### src/rtl/reg_write_sched_pkg.sv
// Shared types for the register-stack write scheduler: FSM encoding,
// requester identifiers and register-index constants.
package reg_write_sched_pkg;

  typedef enum logic [1:0] {
    S_IDLE  = 2'd0,
    S_WRITE = 2'd1,
    S_DONE  = 2'd2,
    S_CLEAR = 2'd3
  } state_t;

  typedef enum logic {
    REQ_ALU = 1'b0,
    REQ_MEM = 1'b1
  } req_id_t;

  localparam logic [1:0] R0 = 2'd0;
  localparam logic [1:0] R1 = 2'd1;
  localparam logic [1:0] R2 = 2'd2;
  localparam logic [1:0] R3 = 2'd3;

endpackage

### src/rtl/reg_rr_arb.sv
// Two-way round-robin arbiter between the ALU and memory-load requesters.
// The pointer moves to the other requester when a grant completes.
module reg_rr_arb
  import reg_write_sched_pkg::*;
(
  input  logic    clk,
  input  logic    rst_n,
  input  logic    alu_req,
  input  logic    mem_req,
  input  logic    done,
  input  req_id_t done_id,
  output logic    grant_valid,
  output req_id_t grant_id
);

  req_id_t ptr_q;

  always_ff @(posedge clk or negedge rst_n) begin
    if (!rst_n) begin
      ptr_q <= REQ_ALU;
    end else if (done) begin
      ptr_q <= (done_id == REQ_ALU) ? REQ_MEM : REQ_ALU;
    end
  end

  always_comb begin
    grant_valid = alu_req | mem_req;
    grant_id    = REQ_ALU;
    if (alu_req && mem_req) begin
      grant_id = ptr_q;
    end else if (mem_req) begin
      grant_id = REQ_MEM;
    end
  end

endmodule

### src/rtl/reg_write_sched.sv
// Schedules register-stack writes from two requesters plus a four-register
// clear sequence. Handshake: req is held high until its one-cycle ack.
module reg_write_sched
  import reg_write_sched_pkg::*;
#(
  parameter logic [7:0] CLR_VALUE = 8'h00
) (
  input  logic       clk,
  input  logic       rst_n,
  input  logic       alu_req,
  input  logic [1:0] alu_sel,
  input  logic [7:0] alu_data,
  output logic       alu_ack,
  input  logic       mem_req,
  input  logic [1:0] mem_sel,
  input  logic [7:0] mem_data,
  output logic       mem_ack,
  input  logic       clr,
  output logic       LDPI,
  output logic       I9,
  output logic       I8,
  output logic [7:0] write_data,
  output logic       busy,
  output state_t     dbg_state
);

  state_t     state_q, state_d;
  req_id_t    winner_q;
  logic [1:0] sel_q;
  logic [7:0] data_q;
  logic [1:0] clr_cnt_q;
  logic       clr_pend_q;
  logic       grant_valid;
  req_id_t    grant_id;
  logic       enter_clear;
  logic       enter_write;

  reg_rr_arb u_arb (
    .clk         (clk),
    .rst_n       (rst_n),
    .alu_req     (alu_req),
    .mem_req     (mem_req),
    .done        (state_q == S_DONE),
    .done_id     (winner_q),
    .grant_valid (grant_valid),
    .grant_id    (grant_id)
  );

  always_comb begin
    state_d     = state_q;
    enter_clear = 1'b0;
    enter_write = 1'b0;
    case (state_q)
      S_IDLE: begin
        // A clear beats any write request; the request simply waits.
        if (clr || clr_pend_q) begin
          enter_clear = 1'b1;
          state_d     = S_CLEAR;
        end else if (grant_valid) begin
          enter_write = 1'b1;
          state_d     = S_WRITE;
        end
      end
      S_WRITE: state_d = S_DONE;
      S_DONE:  state_d = S_IDLE;
      S_CLEAR: if (clr_cnt_q == R3) state_d = S_IDLE;
      default: state_d = S_IDLE;
    endcase
  end

  always_ff @(posedge clk or negedge rst_n) begin
    if (!rst_n) begin
      state_q    <= S_IDLE;
      winner_q   <= REQ_ALU;
      sel_q      <= R0;
      data_q     <= 8'h00;
      clr_cnt_q  <= R0;
      clr_pend_q <= 1'b0;
    end else begin
      state_q <= state_d;
      if (enter_clear) begin
        clr_pend_q <= 1'b0;
        clr_cnt_q  <= R0;
        sel_q      <= R0;
        data_q     <= CLR_VALUE;
      end else if (enter_write) begin
        winner_q <= grant_id;
        sel_q    <= (grant_id == REQ_MEM) ? mem_sel : alu_sel;
        data_q   <= (grant_id == REQ_MEM) ? mem_data : alu_data;
      end
      // Clear requests arriving mid-write are remembered; during CLEAR they merge.
      if ((state_q == S_WRITE || state_q == S_DONE) && clr) begin
        clr_pend_q <= 1'b1;
      end
      if (state_q == S_CLEAR) begin
        if (clr_cnt_q == R3) begin
          clr_cnt_q <= R0;
        end else begin
          clr_cnt_q <= clr_cnt_q + 2'd1;
          sel_q     <= clr_cnt_q + 2'd1;
        end
      end
    end
  end

  assign LDPI       = (state_q == S_WRITE) || (state_q == S_CLEAR);
  assign alu_ack    = (state_q == S_DONE) && (winner_q == REQ_ALU);
  assign mem_ack    = (state_q == S_DONE) && (winner_q == REQ_MEM);
  assign busy       = (state_q != S_IDLE);
  assign I9         = sel_q[1];
  assign I8         = sel_q[0];
  assign write_data = data_q;
  assign dbg_state  = state_q;

endmodule

### config.mk
export PLATFORM = asap7
export DESIGN_NAME = reg_write_sched
export DESIGN_NICKNAME = d
export VERILOG_FILES = /design/src/rtl/reg_write_sched_pkg.sv /design/src/rtl/reg_rr_arb.sv /design/src/rtl/reg_write_sched.sv
export SDC_FILE = /design/constraint.sdc
export NUM_CORES = 1
export LEC_CHECK = 0
export BUFFER_PORTS_ARGS = -buffer_cell BUFx4_ASAP7_75t_R
export CELL_PAD_IN_SITES_DETAIL_PLACEMENT = 2
export CELL_PAD_IN_SITES_GLOBAL_PLACEMENT = 2
export CORE_MARGIN = 1.2
export CORE_UTILIZATION = 33
export CORNER = TC
export DETAILED_ROUTE_END_ITERATION = 8
export HOLD_SLACK_MARGIN = 12.0
export PLACE_DENSITY_LB_ADDON = 0.3
export SETUP_SLACK_MARGIN = 15.0
export SLEW_MARGIN = 20
export SYNTH_ARGS = -nofsm -noshare
export SYNTH_HDL_FRONTEND = slang
export SYNTH_SLANG_ARGS = --single-unit
### constraint.sdc
# times in ps, capacitances in fF
create_clock -name clk -period 340 [get_ports clk]
set_clock_uncertainty 10 [all_clocks]
set_input_delay 17 -clock clk [delete_from_list [all_inputs] [get_ports clk]]
set_output_delay 17 -clock clk [all_outputs]
set_load 2 [all_outputs]
**Word-level counts from Yosys, hierarchy flattened**

Cells that the tools add are included.

- Input bits: 25
- Word-level logic and storage cells: 56
- Register bits after elaboration: 17
- Output and inout port bits: 16

- Reduce and logical (&&, ||, !) cells: 14
- Muxes and demuxes: 25
- Equal/unequal tests: 6
- Add/subtract/negate cells: 1
- Bitwise logic cells: 3

Operators by type and width:

| kind | number |
|---|---|
| $mux W8 | 3 |
| $mux W2 | 11 |
| $mux W1 | 10 |
| $pmux W2 S4 | 1 |
| $reduce_bool A2 Y1 | 4 |
| $eq A2 B2 Y1 const B | 3 |
| $logic_and A1 B1 Y1 | 4 |
| $reduce_and A2 Y1 | 2 |
| $logic_or A1 B1 Y1 | 3 |
| $ne A3 B3 Y1 const B | 1 |
| $add A2 B1 Y2 const B | 1 |
| $eq A2 B1 Y1 const B | 1 |
| $logic_not A2 Y1 | 1 |
| $ne A2 B1 Y1 const B | 1 |
| $not A1 Y1 | 2 |
| $or A1 B1 Y1 | 1 |

**Logic depth before layout (Yosys ltp)**

Gate-level depths: netlist of the first run.

- Depth after elaboration: 8
- Gate-level depth with buffers: 5

**Cells and area by module**

A second synthesis of the first run with hierarchy kept.

- Cells, all modules: 113
- Area total of the unflattened synthesis: 15.134 µm²

By module, submodules not included:

| module | cells each | seq. area each (µm²) | area an instance (µm²) | instances |
|---|---|---|---|---|
| reg_write_sched | 105 | 6.065 | 14.245 | 1 |
| reg_rr_arb | 8 | 0.379 | 0.889 | 1 |

**Least setup slack after synthesis of the first run**

Ideal clock, no wire load.

- Path type: reg2reg
- From: reg state_q[0], in the netlist dbg_state[0]
- To: reg sel_q[1]
- Path buffers: 1
- Arrival time: 197.3 ps
- Setup slack: 110.5 ps
- Stages on the path, launching flop included: 6
- Cell sequence: DFFASRHQNx1 -> BUFx2 -> NOR2x1 -> OAI21x1 -> OA21x2 -> AO32x1

- Longest elaborated chain between the ends: 6

Ends and longest elaborated chain:

| item | RTL line | source |
|---|---|---|
| start: declaration | reg_write_sched.sv:27 | `state_t state_q, state_d;` |
| start signal: assignment | reg_write_sched.sv:80 | `state_q <= state_d;` |
| $logic_not A2 Y1 | reg_write_sched.sv:53 | `case (state_q)` |
| $mux W1 | reg_write_sched.sv:53 |  |
| $mux W2 | reg_write_sched.sv:86 | `end else if (enter_write) begin` |
| $mux W2 | reg_write_sched.sv:81 | `if (enter_clear) begin` |
| $mux W2 | reg_write_sched.sv:96 | `if (clr_cnt_q == R3) begin` |
| $mux W2 (*) | reg_write_sched.sv:95 | `if (state_q == S_CLEAR) begin` |
| end signal: assignment | reg_write_sched.sv:88 | `sel_q <= (grant_id == REQ_MEM) ? mem_sel : alu_sel;` |
| end signal: assignment | reg_write_sched.sv:100 | `sel_q <= clr_cnt_q + 2'd1;` |
| end: declaration | reg_write_sched.sv:29 | `logic [1:0] sel_q;` |

Mark *: on every way between the ends. The rest lies on a longest branch, timed or not.
A chain may end at the register's enable or synchronous reset.

**Final worst setup path of the first run**

- From: reg state_q[1], in the netlist dbg_state[1]
- To: out mem_ack

- Longest elaborated chain between the ends: 2

Ends and longest elaborated chain:

| item | RTL line | source |
|---|---|---|
| $eq A2 B2 Y1 | reg_write_sched.sv:108 | `assign mem_ack = (state_q == S_DONE) && (winner_q == REQ_MEM);` |
| $logic_and A1 B1 Y1 | reg_write_sched.sv:108 |  |
| end: declaration | reg_write_sched.sv:17 | `output logic mem_ack,` |

No other way between the ends.

==> flow_metrics.tcl, run 1 <==
set metrics [dict create \
    cts_tree "done" \
    final_cell_mix "40 x BUFx4, 17 x BUFx2, 17 x DFFASRHQNx1, 17 x TIEHIx1, 16 x INVx1" \
    std_cell_rows 24 \
    drtAntennaViolNets 0 \
    fin_crit_sh 0.809 \
    cap_viol_max_count 0 \
    hold_buffers 13 \
    m2_length_um 142 \
    tns_ps 0 \
    drive_gt1_frac 0.406 \
    synth.avg_cell_area_um2 0.136 \
    hpwl_um 312 \
    grt.total_usage 0.0646 \
    worst_pin_slew_ps 87.6 \
    cts_inserted_buffers 3 \
    fin_nets 201 \
    die_y_um 9.05 \
    ctsHtreeMaxLevel 1 \
    io_pins 41 \
    die_area_um2 81.9 \
    wl_m3_um 189 \
    cp-start-kind "flip-flop" \
    drt_pass1_iterations 4 \
    post-place-ws_ps 74.4 \
    drtIter0Drc 23 \
    drcViolationCount 0 \
    r2r_setup_slack_ps 71 \
    yosys_warnings 1 \
    syn_inst 107 \
    reg2reg_depth 4 \
    dieWidth_um 9.05 \
    endpoint "mem_ack" \
    period_minus_slack_ps 275 \
    worst_slack_ps 65.1 \
    worstPathArrival_ps 248 \
    numPortBuffers 40 \
    grt_pass1_wl_um 636 \
    hold_path_class "in2reg" \
    start_util 0.342 \
    area_growth_syn_to_layout_pct 48.9 \
    vias_per_cell 5.78 \
    synth_seq_cells 17 \
    final_hold_viol_count 0 \
    slew_violations 0 \
    status "finished clean" \
    power_density_nw_per_um2 16800 \
    n_antenna_cell 0 \
    clk_pin_slew_ps 32 \
    synth_top_cell_by_area "DFFASRHQNx1" \
    cp_slowest_cell "DFFASRHQNx1" \
    timing.fmax_mhz 3640 \
    drt_wl_total_um 401 \
    netlist_area_um2 14.6 \
    fillers 311 \
    synth_cell_types 24 \
    wl_m4_um 37 \
    final_common_cell "BUFx4" \
    clk_latency_ps 46 \
    yosys.area.top_type_share 0.442 \
    r2r_start "dbg_state[1]" \
    grt_setup_unrepaired "false" \
    coreArea_um2 42.7 \
    synth-seq-area-share 0.442 \
    end_kind "output port" \
    crit_type "reg2out" \
    synthTopCellsByArea "DFFASRHQNx1 44%, AO22x1 7.2%, AND3x1 6.0%" \
    critPathMaxStageDelay_ps 98 \
    cts_buffer_depth 2 \
    clock-sinks 17 \
    finalSetupViolCount 0 \
    max_slew_margin 0.726 \
    worstHoldPathCells 4 \
    worst-path-max-fanout 9 \
    ctsResizeCount 0 \
    postCtsSetupBuffers 0 \
    grt_pass1_vias 1342 \
    leakagePower_nw 15.6 \
    cp.depth 4 \
    worst-path-buf-inv 2 \
    irDropWorstVdd_v 0.00245 \
    path_delay_family "flip-flops" \
    gp_congestion 0.491 \
    grt_max_degree 18 \
    crit_chain "INVx1, NAND2x1, NOR2x1, BUFx4" \
    overflow 0 \
    cts_root_buf "BUFx2" \
    r2r-end "write_data[3]" \
    vias 1290 \
    wl_per_cell_um 1.80 \
    cp.required_ps 313 \
    startpoint "dbg_state[1]" \
]
## flip-flops by register name (all words and copies together), names as in the netlist
signal       cells
u_arb.ptr_q      1
clr_cnt_q        2
winner_q         1
dbg_state        2
sel_q            2
clr_pend_q       1
write_data       8
## worst min path at each step
stage,slack [ps],endpoint,startpoint
detailed placement,16,write_data[0],rst_n
floorplan,-14,clr_cnt_q[0],rst_n
finish,14,write_data[4],mem_data[4]
global placement,16,write_data[0],rst_n
CTS,14,write_data[4],mem_data[4]
global route,13,write_data[5],mem_data[5]
## cells in the mapped netlist (all sizes together)
| library cell | instances |
|---|---|
| BUF | 8 |
| TIEHI | 1 |
| AOI22 | 1 |
| DFFASRHQN | 17 |
| AO22 | 8 |
| AOI21 | 1 |
| OA211 | 1 |
| AO32 | 2 |
| NOR2 | 5 |
| AND3 | 10 |
| OAI21 | 4 |
| OAI22 | 1 |
| AND2 | 3 |
| AND4 | 1 |
| OA21 | 5 |
| AO21 | 10 |
| INV | 16 |
| OR4 | 2 |
| OR3 | 2 |
| AO221 | 2 |
| NAND2 | 6 |
| XOR2 | 1 |
## tightest hold or removal path: stages
cell and delay, ps:
BUFx4 22, AND3x1 15, AO21x1 17, AO22x1 19
## routing by layer
layer | GRT usage | part of all wire | up-vias
M7 | 0 | 0 | -
M6 | 0 | 0 | 0
M5 | 0.0332 | 0.080 | 0
M4 | 0.0242 | 0.092 | 34
M3 | 0.129 | 0.47 | 78
M2 | 0.129 | 0.35 | 692
M1 | - | - | 486
## metrics by stage
| step | hold WS, ps | instances | total power [mW] | instance area (µm²) | utilization |
|---|---|---|---|---|---|
| floorplan | -14.2 | 123 | 0.260 | 15.3 | - |
| global placement | 15.7 | 205 | 0.319 | 20.3 | 0.475 |
| detailed placement | 15.7 | 205 | 0.323 | 20.3 | 0.475 |
| CTS | 13.6 | 222 | 0.367 | 21.7 | 0.508 |
| global route | 12.6 | 223 | 0.381 | 21.7 | 0.509 |
| finish | 14.3 | 223 | 0.364 | 21.7 | 0.509 |
## layout make-up
class	count	area, µm²	area share
clock buffers	4	0.423	0.0195
inverters	16	0.700	0.0322
multi-input cells	65	6.75	0.311
flip-flops and latches	17	6.44	0.296
well taps	48	1.40	0.0644
tie cells	17	0.744	0.0342
repair buffers	56	5.28	0.243
## logic make-up (layout without fill, tap and decap cells)
kind of cell	count (synthesis)	after routing	share of synthesized area
compound gates	35	35	0.271
xor+xnor	1	1	0.0110
buf+inv	24	76	0.0929
flops	17	17	0.442
other cells	1	17	0.00300
simple gates	29	29	0.181
## power by group
group / total (mW) / switching (mW) / internal [mW] / leakage [nW]
clock: 0.0413 / 0.0199 / 0.0214 / 0.512
combinational: 0.199 / 0.0928 / 0.106 / 12.3
sequential: 0.124 / 0.0301 / 0.0937 / 2.73
total: 0.364 / 0.143 / 0.221 / 15.6
Note: power is estimated with default switching activity, not from simulation.
==> run 2, diff against run 1 <==
- CORE_UTILIZATION: 33 -> 28
- clock period: 340 -> 250 ps (I/O delays scaled with it)
==> flow_metrics.tcl, run 2 (synthesis gave the netlist of run 1 again) <==
set metrics [dict create \
    crit_type "reg2reg" \
    finalSetupViolCount 0 \
    start_util 0.292 \
    coreArea_um2 50.0 \
    gp_congestion 0.505 \
    cts_root_buf "BUFx2" \
    hold_path_class "in2reg" \
    n_antenna_cell 0 \
    min_from "alu_data[7]" \
    fin_crit_sh 0.934 \
    io_pins 41 \
    ctsHtreeMaxLevel 1 \
    dieWidth_um 9.62 \
    largest_register_ffs 8 \
    power.share.switching 0.379 \
    status "finished clean" \
    vias 1408 \
    numPortBuffers 40 \
    max_slew_margin 0.736 \
    r2r_setup_slack_ps 16 \
    wl_per_cell_um 1.80 \
    drtAntennaViolNets 0 \
    grt_pass1_wl_um 698 \
    die_area_um2 92.5 \
    hold_slack_ps 14.0 \
    cp.required_ps 284 \
    grt_pass1_vias 1458 \
    reg2reg_depth 5 \
    timing.fmax_mhz 4280 \
    tns_ps 0 \
    seq_power_share 0.287 \
    r2r_start "dbg_state[0]" \
    p_clk_frac 0.104 \
    cts_tree "done" \
    irDropWorstVdd_v 0.00330 \
    period_minus_slack_ps 234 \
    p_int_mw 0.337 \
    layout.area.seq_um2 6.44 \
    switchingPower_mw 0.206 \
    drt_pass1_iterations 2 \
    final_common_cell "BUFx4" \
    leakagePower_nw 18.0 \
    end_kind "flip-flop" \
    clk_pin_slew_ps 33 \
    overflow 0 \
    clock-sinks 17 \
    cap_viol_max_count 0 \
    worstPathArrival_ps 267 \
    worst-path-max-fanout 5 \
    fillers 364 \
    final_hold_viol_count 0 \
    power_density_nw_per_um2 22800 \
    clk_latency_ps 46 \
    worst_pin_slew_ps 84.5 \
    multiInputGateArea_um2 6.81 \
    cts_inserted_buffers 3 \
    r2r-end "sel_q[1]" \
    grt_setup_unrepaired "true" \
    hold_path_end "write_data[7]" \
    worstHoldPathCells 4 \
    slew_violations 0 \
    cts_buffer_depth 2 \
    grt_max_degree 18 \
    combPwrFrac 0.609 \
    fin_nets 221 \
    drt_wl_total_um 445 \
    area_growth_syn_to_layout_pct 62.9 \
    die_y_um 9.62 \
    drtIter0Drc 16 \
    hpwl_um 320 \
    std_cell_rows 26 \
    cp-start-kind "flip-flop" \
    grt.total_usage 0.0624 \
    vias_per_cell 5.70 \
    final_cell_mix "39 x BUFx4, 28 x BUFx2, 17 x DFFASRHQNx1, 17 x TIEHIx1, 15 x INVx1" \
    drcViolationCount 0 \
    drive_gt1_frac 0.477 \
]
run 2: changes by cell type in the layout (fill, tap and decap cells not counted):
cell    before  now
BUFx6f       0    4
BUFx3        2    7
BUFx2       17   28
INVx3        0    1
NOR2x2       0    1
BUFx4f       0    1
INVx1       16   15
NOR2x1       5    4
BUFx4       40   39
run 2: per-stage QoR:
step | total power, mW | instances | setup slack [ps] | cell area (µm²) | utilization
after floorplan | 0.354 | 123 | 20.5 | 15.3 | -
after global placement | 0.443 | 213 | 20.2 | 20.8 | 0.415
after detailed placement | 0.449 | 213 | 13.5 | 20.8 | 0.415
after CTS | 0.542 | 247 | 16.2 | 23.7 | 0.473
after global routing | 0.566 | 247 | 9.27 | 23.8 | 0.475
final | 0.543 | 247 | 16.4 | 23.8 | 0.475
run 2: repair_timing:
item / in CTS / in global routing
setup endpoints to repair: 13 / 6
gates resized for setup: 3 / 3
setup buffers: 5 / 0
pin swaps: 2 / 0
gates cloned: 0 / 0
hold endpoints to repair: 30 / 0
hold buffers: 25 / 0
run 2: metal layers:
metal / routed length (µm) / vias to the layer above / global-route usage / part of all wire
M7: 0 / - / 0 / 0
M6: 0 / 0 / 0 / 0
M5: 25 / 0 / 0.0246 / 0.056
M4: 28 / 32 / 0.0227 / 0.063
M3: 231 / 72 / 0.139 / 0.52
M2: 160 / 778 / 0.115 / 0.36
M1: - / 526 / - / -
run 2: layout make-up:
class | count | share of cell area
timing repair buffer | 76 | 0.299
multi-input combinational | 65 | 0.286
sequential | 17 | 0.271
tap | 52 | 0.0638
tie | 17 | 0.0313
inverter | 16 | 0.0307
clock buffer | 4 | 0.0178
run 2: critical path: stages, from the launching register on:
cell and delay [ps]:
DFFASRHQNx1 68, BUFx3 26, NAND2x2 13, OR4x1 50, AO221x1 36, AO32x1 29
run 2: power by group through the flow:
stage	clock network (mW)	registers (mW)	logic (mW)
finish	0.0567	0.156	0.330
global route	0.0596	0.159	0.347
CTS	0.0576	0.156	0.328
detailed placement	0	0.162	0.287
global placement	0	0.161	0.282
floorplan	0	0.146	0.208
run 2: how the worst max path moves through the flow:
stage / start / end / slack [ps] / cells after the start
6_report: dbg_state[0] / sel_q[1] / 16 / 5
5_1_grt: dbg_state[0] / sel_q[1] / 9 / 5
4_1_cts: dbg_state[1] / sel_q[1] / 16 / 5
3_5_place_dp: dbg_state[0] / write_data[5] / 14 / 4
3_3_place_gp: dbg_state[0] / sel_q[0] / 20 / 4
2_1_floorplan: dbg_state[0] / sel_q[1] / 21 / 5
==> run 3, diff against run 2 <==
- CORE_UTILIZATION: 28 -> 34
- CTS_CLUSTER_SIZE: not set -> 12
- SYNTH_HIERARCHICAL: not set -> 1
- SYNTH_MINIMUM_KEEP_SIZE: not set -> 0
- clock period: 250 -> 281 ps (I/O delays scaled with it)
==> flow_metrics.tcl, run 3 <==
set metrics [dict create \
    netlist_area_um2 15.1 \
    ctsHtreeMaxLevel 1 \
    power_mw 0.492 \
    final_cell_mix "40 x BUFx4, 27 x BUFx2, 19 x INVx1, 17 x DFFASRHQNx1, 17 x TIEHIx1" \
    synth_top_cell_by_area "DFFASRHQNx1" \
    wl_m3_um 274 \
    slew_violations 0 \
    tns_ps 0 \
    syn_inst 113 \
    synth_seq_cells 17 \
    status "finished clean" \
    std_cell_rows 24 \
    dieWidth_um 9.07 \
    die_y_um 9.07 \
    gp_congestion 0.478 \
    worstPathArrival_ps 282 \
    fin_crit_sh 0.926 \
    vias_per_cell 5.70 \
    clk_latency_ps 46 \
    drt_wl_total_um 500 \
    final_common_cell "BUFx4" \
    grt_max_degree 18 \
    grt_pass1_wl_um 792 \
    fin_nets 221 \
    yosysMostFrequentCell "INVx1" \
    cp-start-kind "flip-flop" \
    area_growth_syn_to_layout_pct 53.6 \
    synth_compound_area_frac 0.222 \
    synth_fa_ha_area_frac 0 \
    vias 1386 \
    coreArea_um2 42.7 \
    max_slew_margin 0.737 \
    wl_m4_um 28 \
    drtIter0Drc 37 \
    top_layer_used "M5" \
    m2_length_um 176 \
    timing.fmax_mhz 3840 \
    worst_pin_slew_ps 84.1 \
    numPortBuffers 40 \
    switchingPower_mw 0.192 \
    worst-path-max-fanout 7 \
    start_util 0.355 \
    io_pins 41 \
    grt.total_usage 0.0804 \
    grt_setup_unrepaired "false" \
    p_clk_frac 0.105 \
    cts_inserted_buffers 3 \
    irDropWorstVdd_v 0.00332 \
    clock-sinks 17 \
    synthTopCellsByArea "DFFASRHQNx1 43%, AND2x2 8.7%, INVx1 5.8%" \
    synthTopCellsByCount "20 x INVx1, 17 x DFFASRHQNx1, 15 x AND2x2" \
    cp.required_ps 302 \
    synth_xor_area_frac 0.0106 \
    yosys.area.top_type_share 0.426 \
    ys.flop_type "DFFASRHQNx1" \
    overflow 0 \
    cts_root_buf "BUFx2" \
    drtAntennaViolNets 0 \
    p_int_mw 0.300 \
    drive_gt1_frac 0.523 \
    largest_register_ffs 8 \
    hold_path_class "in2async" \
    leakagePower_nw 17.8 \
    hpwl_um 325 \
    finalSetupViolCount 0 \
    cts_tree "done" \
    ys_async_sr_fraction 1.00 \
    combPwrFrac 0.583 \
    synth_comb_area_leader "simple AND/OR/NAND/NOR gates" \
    synth-seq-area-share 0.426 \
    power.share.switching 0.391 \
    synth_cell_types 22 \
    yosys_warnings 33 \
    cap_viol_max_count 0 \
    period_minus_slack_ps 260 \
    end_kind "flip-flop" \
    seq_power_share 0.312 \
    final_hold_viol_count 0 \
    drcViolationCount 0 \
    n_antenna_cell 0 \
    clk_pin_slew_ps 35 \
    power_density_nw_per_um2 21200 \
    crit_type "reg2reg" \
    synth-simple-area-share 0.231 \
    grt_pass1_vias 1460 \
    die_area_um2 82.3 \
    synth.avg_cell_area_um2 0.134 \
    cts_buffer_depth 2 \
    drt_pass1_iterations 3 \
    wl_per_cell_um 2.06 \
]
-- run 3: logic make-up after synthesis --
kind of cell	after synthesis
and+or+nand+nor	37
DFF	17
AOI/OAI and AO/OA	30
xor gates and xnor gates	1
buffers and inverters	26
other	2
-- run 3: path summary, 6_finish.rpt --
kind	slack, ps	cells after the start	to	from
max	21	5	winner_q	dbg_state[0]
min	14	4	clr_cnt_q[1]	rst_n
max reg2reg	21	5	winner_q	dbg_state[0]
min reg2reg	49	1	write_data[3]	write_data[3]
max in group asynchronous	222	4	write_data[1]	rst_n
min in group clk	15	5	write_data[7]	mem_data[7]
-- run 3: metal layers --
layer | vias up | global-route usage
M7 | - | 0
M6 | 0 | 0
M5 | 0 | 0.0209
M4 | 23 | 0.0257
M3 | 67 | 0.188
M2 | 788 | 0.150
M1 | 508 | -
-- run 3: timing repair --
action / in CTS / in global routing
hold buffers: 24 / 0
resized for setup: 0 / 1
setup endpoints to repair: 2 / 4
setup buffers: 1 / 0
endpoints found under the hold margin: 27 / 0
-- run 3: power by group through the flow --
stage / clock (mW) / sequential [mW] / combinational [mW]
final: 0.0516 / 0.154 / 0.287
after global routing: 0.0543 / 0.156 / 0.301
after CTS: 0.0503 / 0.153 / 0.284
after detailed placement: 0 / 0.159 / 0.265
after global placement: 0 / 0.158 / 0.260
after floorplan: 0 / 0.144 / 0.203
-- run 3: critical path: stages (launching register included) --
cell and delay [ps]:
DFFASRHQNx1 97, NAND3x2 18, OR3x1 46, BUFx3 36, NAND2x1 14, OA21x2 24
-- run 3: layout make-up --
cell class,count,area (µm²)
Inverter,20,0.889
Tie cell,17,0.744
Timing Repair Buffer,69,6.33
Sequential cell,17,6.44
Tap cell,48,1.40
Fill cell,316,19.4
Multi-Input combinational cell,68,7.01
Clock buffer,4,0.423
-- run 3: per-stage QoR --
| step | util | cells | hold slack [ps] | instance area [µm²] | setup WS, ps |
|---|---|---|---|---|---|
| detailed placement | 0.490 | 214 | 13.2 | 20.9 | 29.9 |
| finish | 0.544 | 243 | 13.5 | 23.2 | 20.8 |
| floorplan | - | 128 | -17.1 | 15.8 | 45.9 |
| global route | 0.544 | 243 | 14.3 | 23.2 | 15.5 |
| CTS | 0.544 | 243 | 13.4 | 23.2 | 23.1 |
| global placement | 0.490 | 214 | 13.1 | 20.9 | 35.9 |
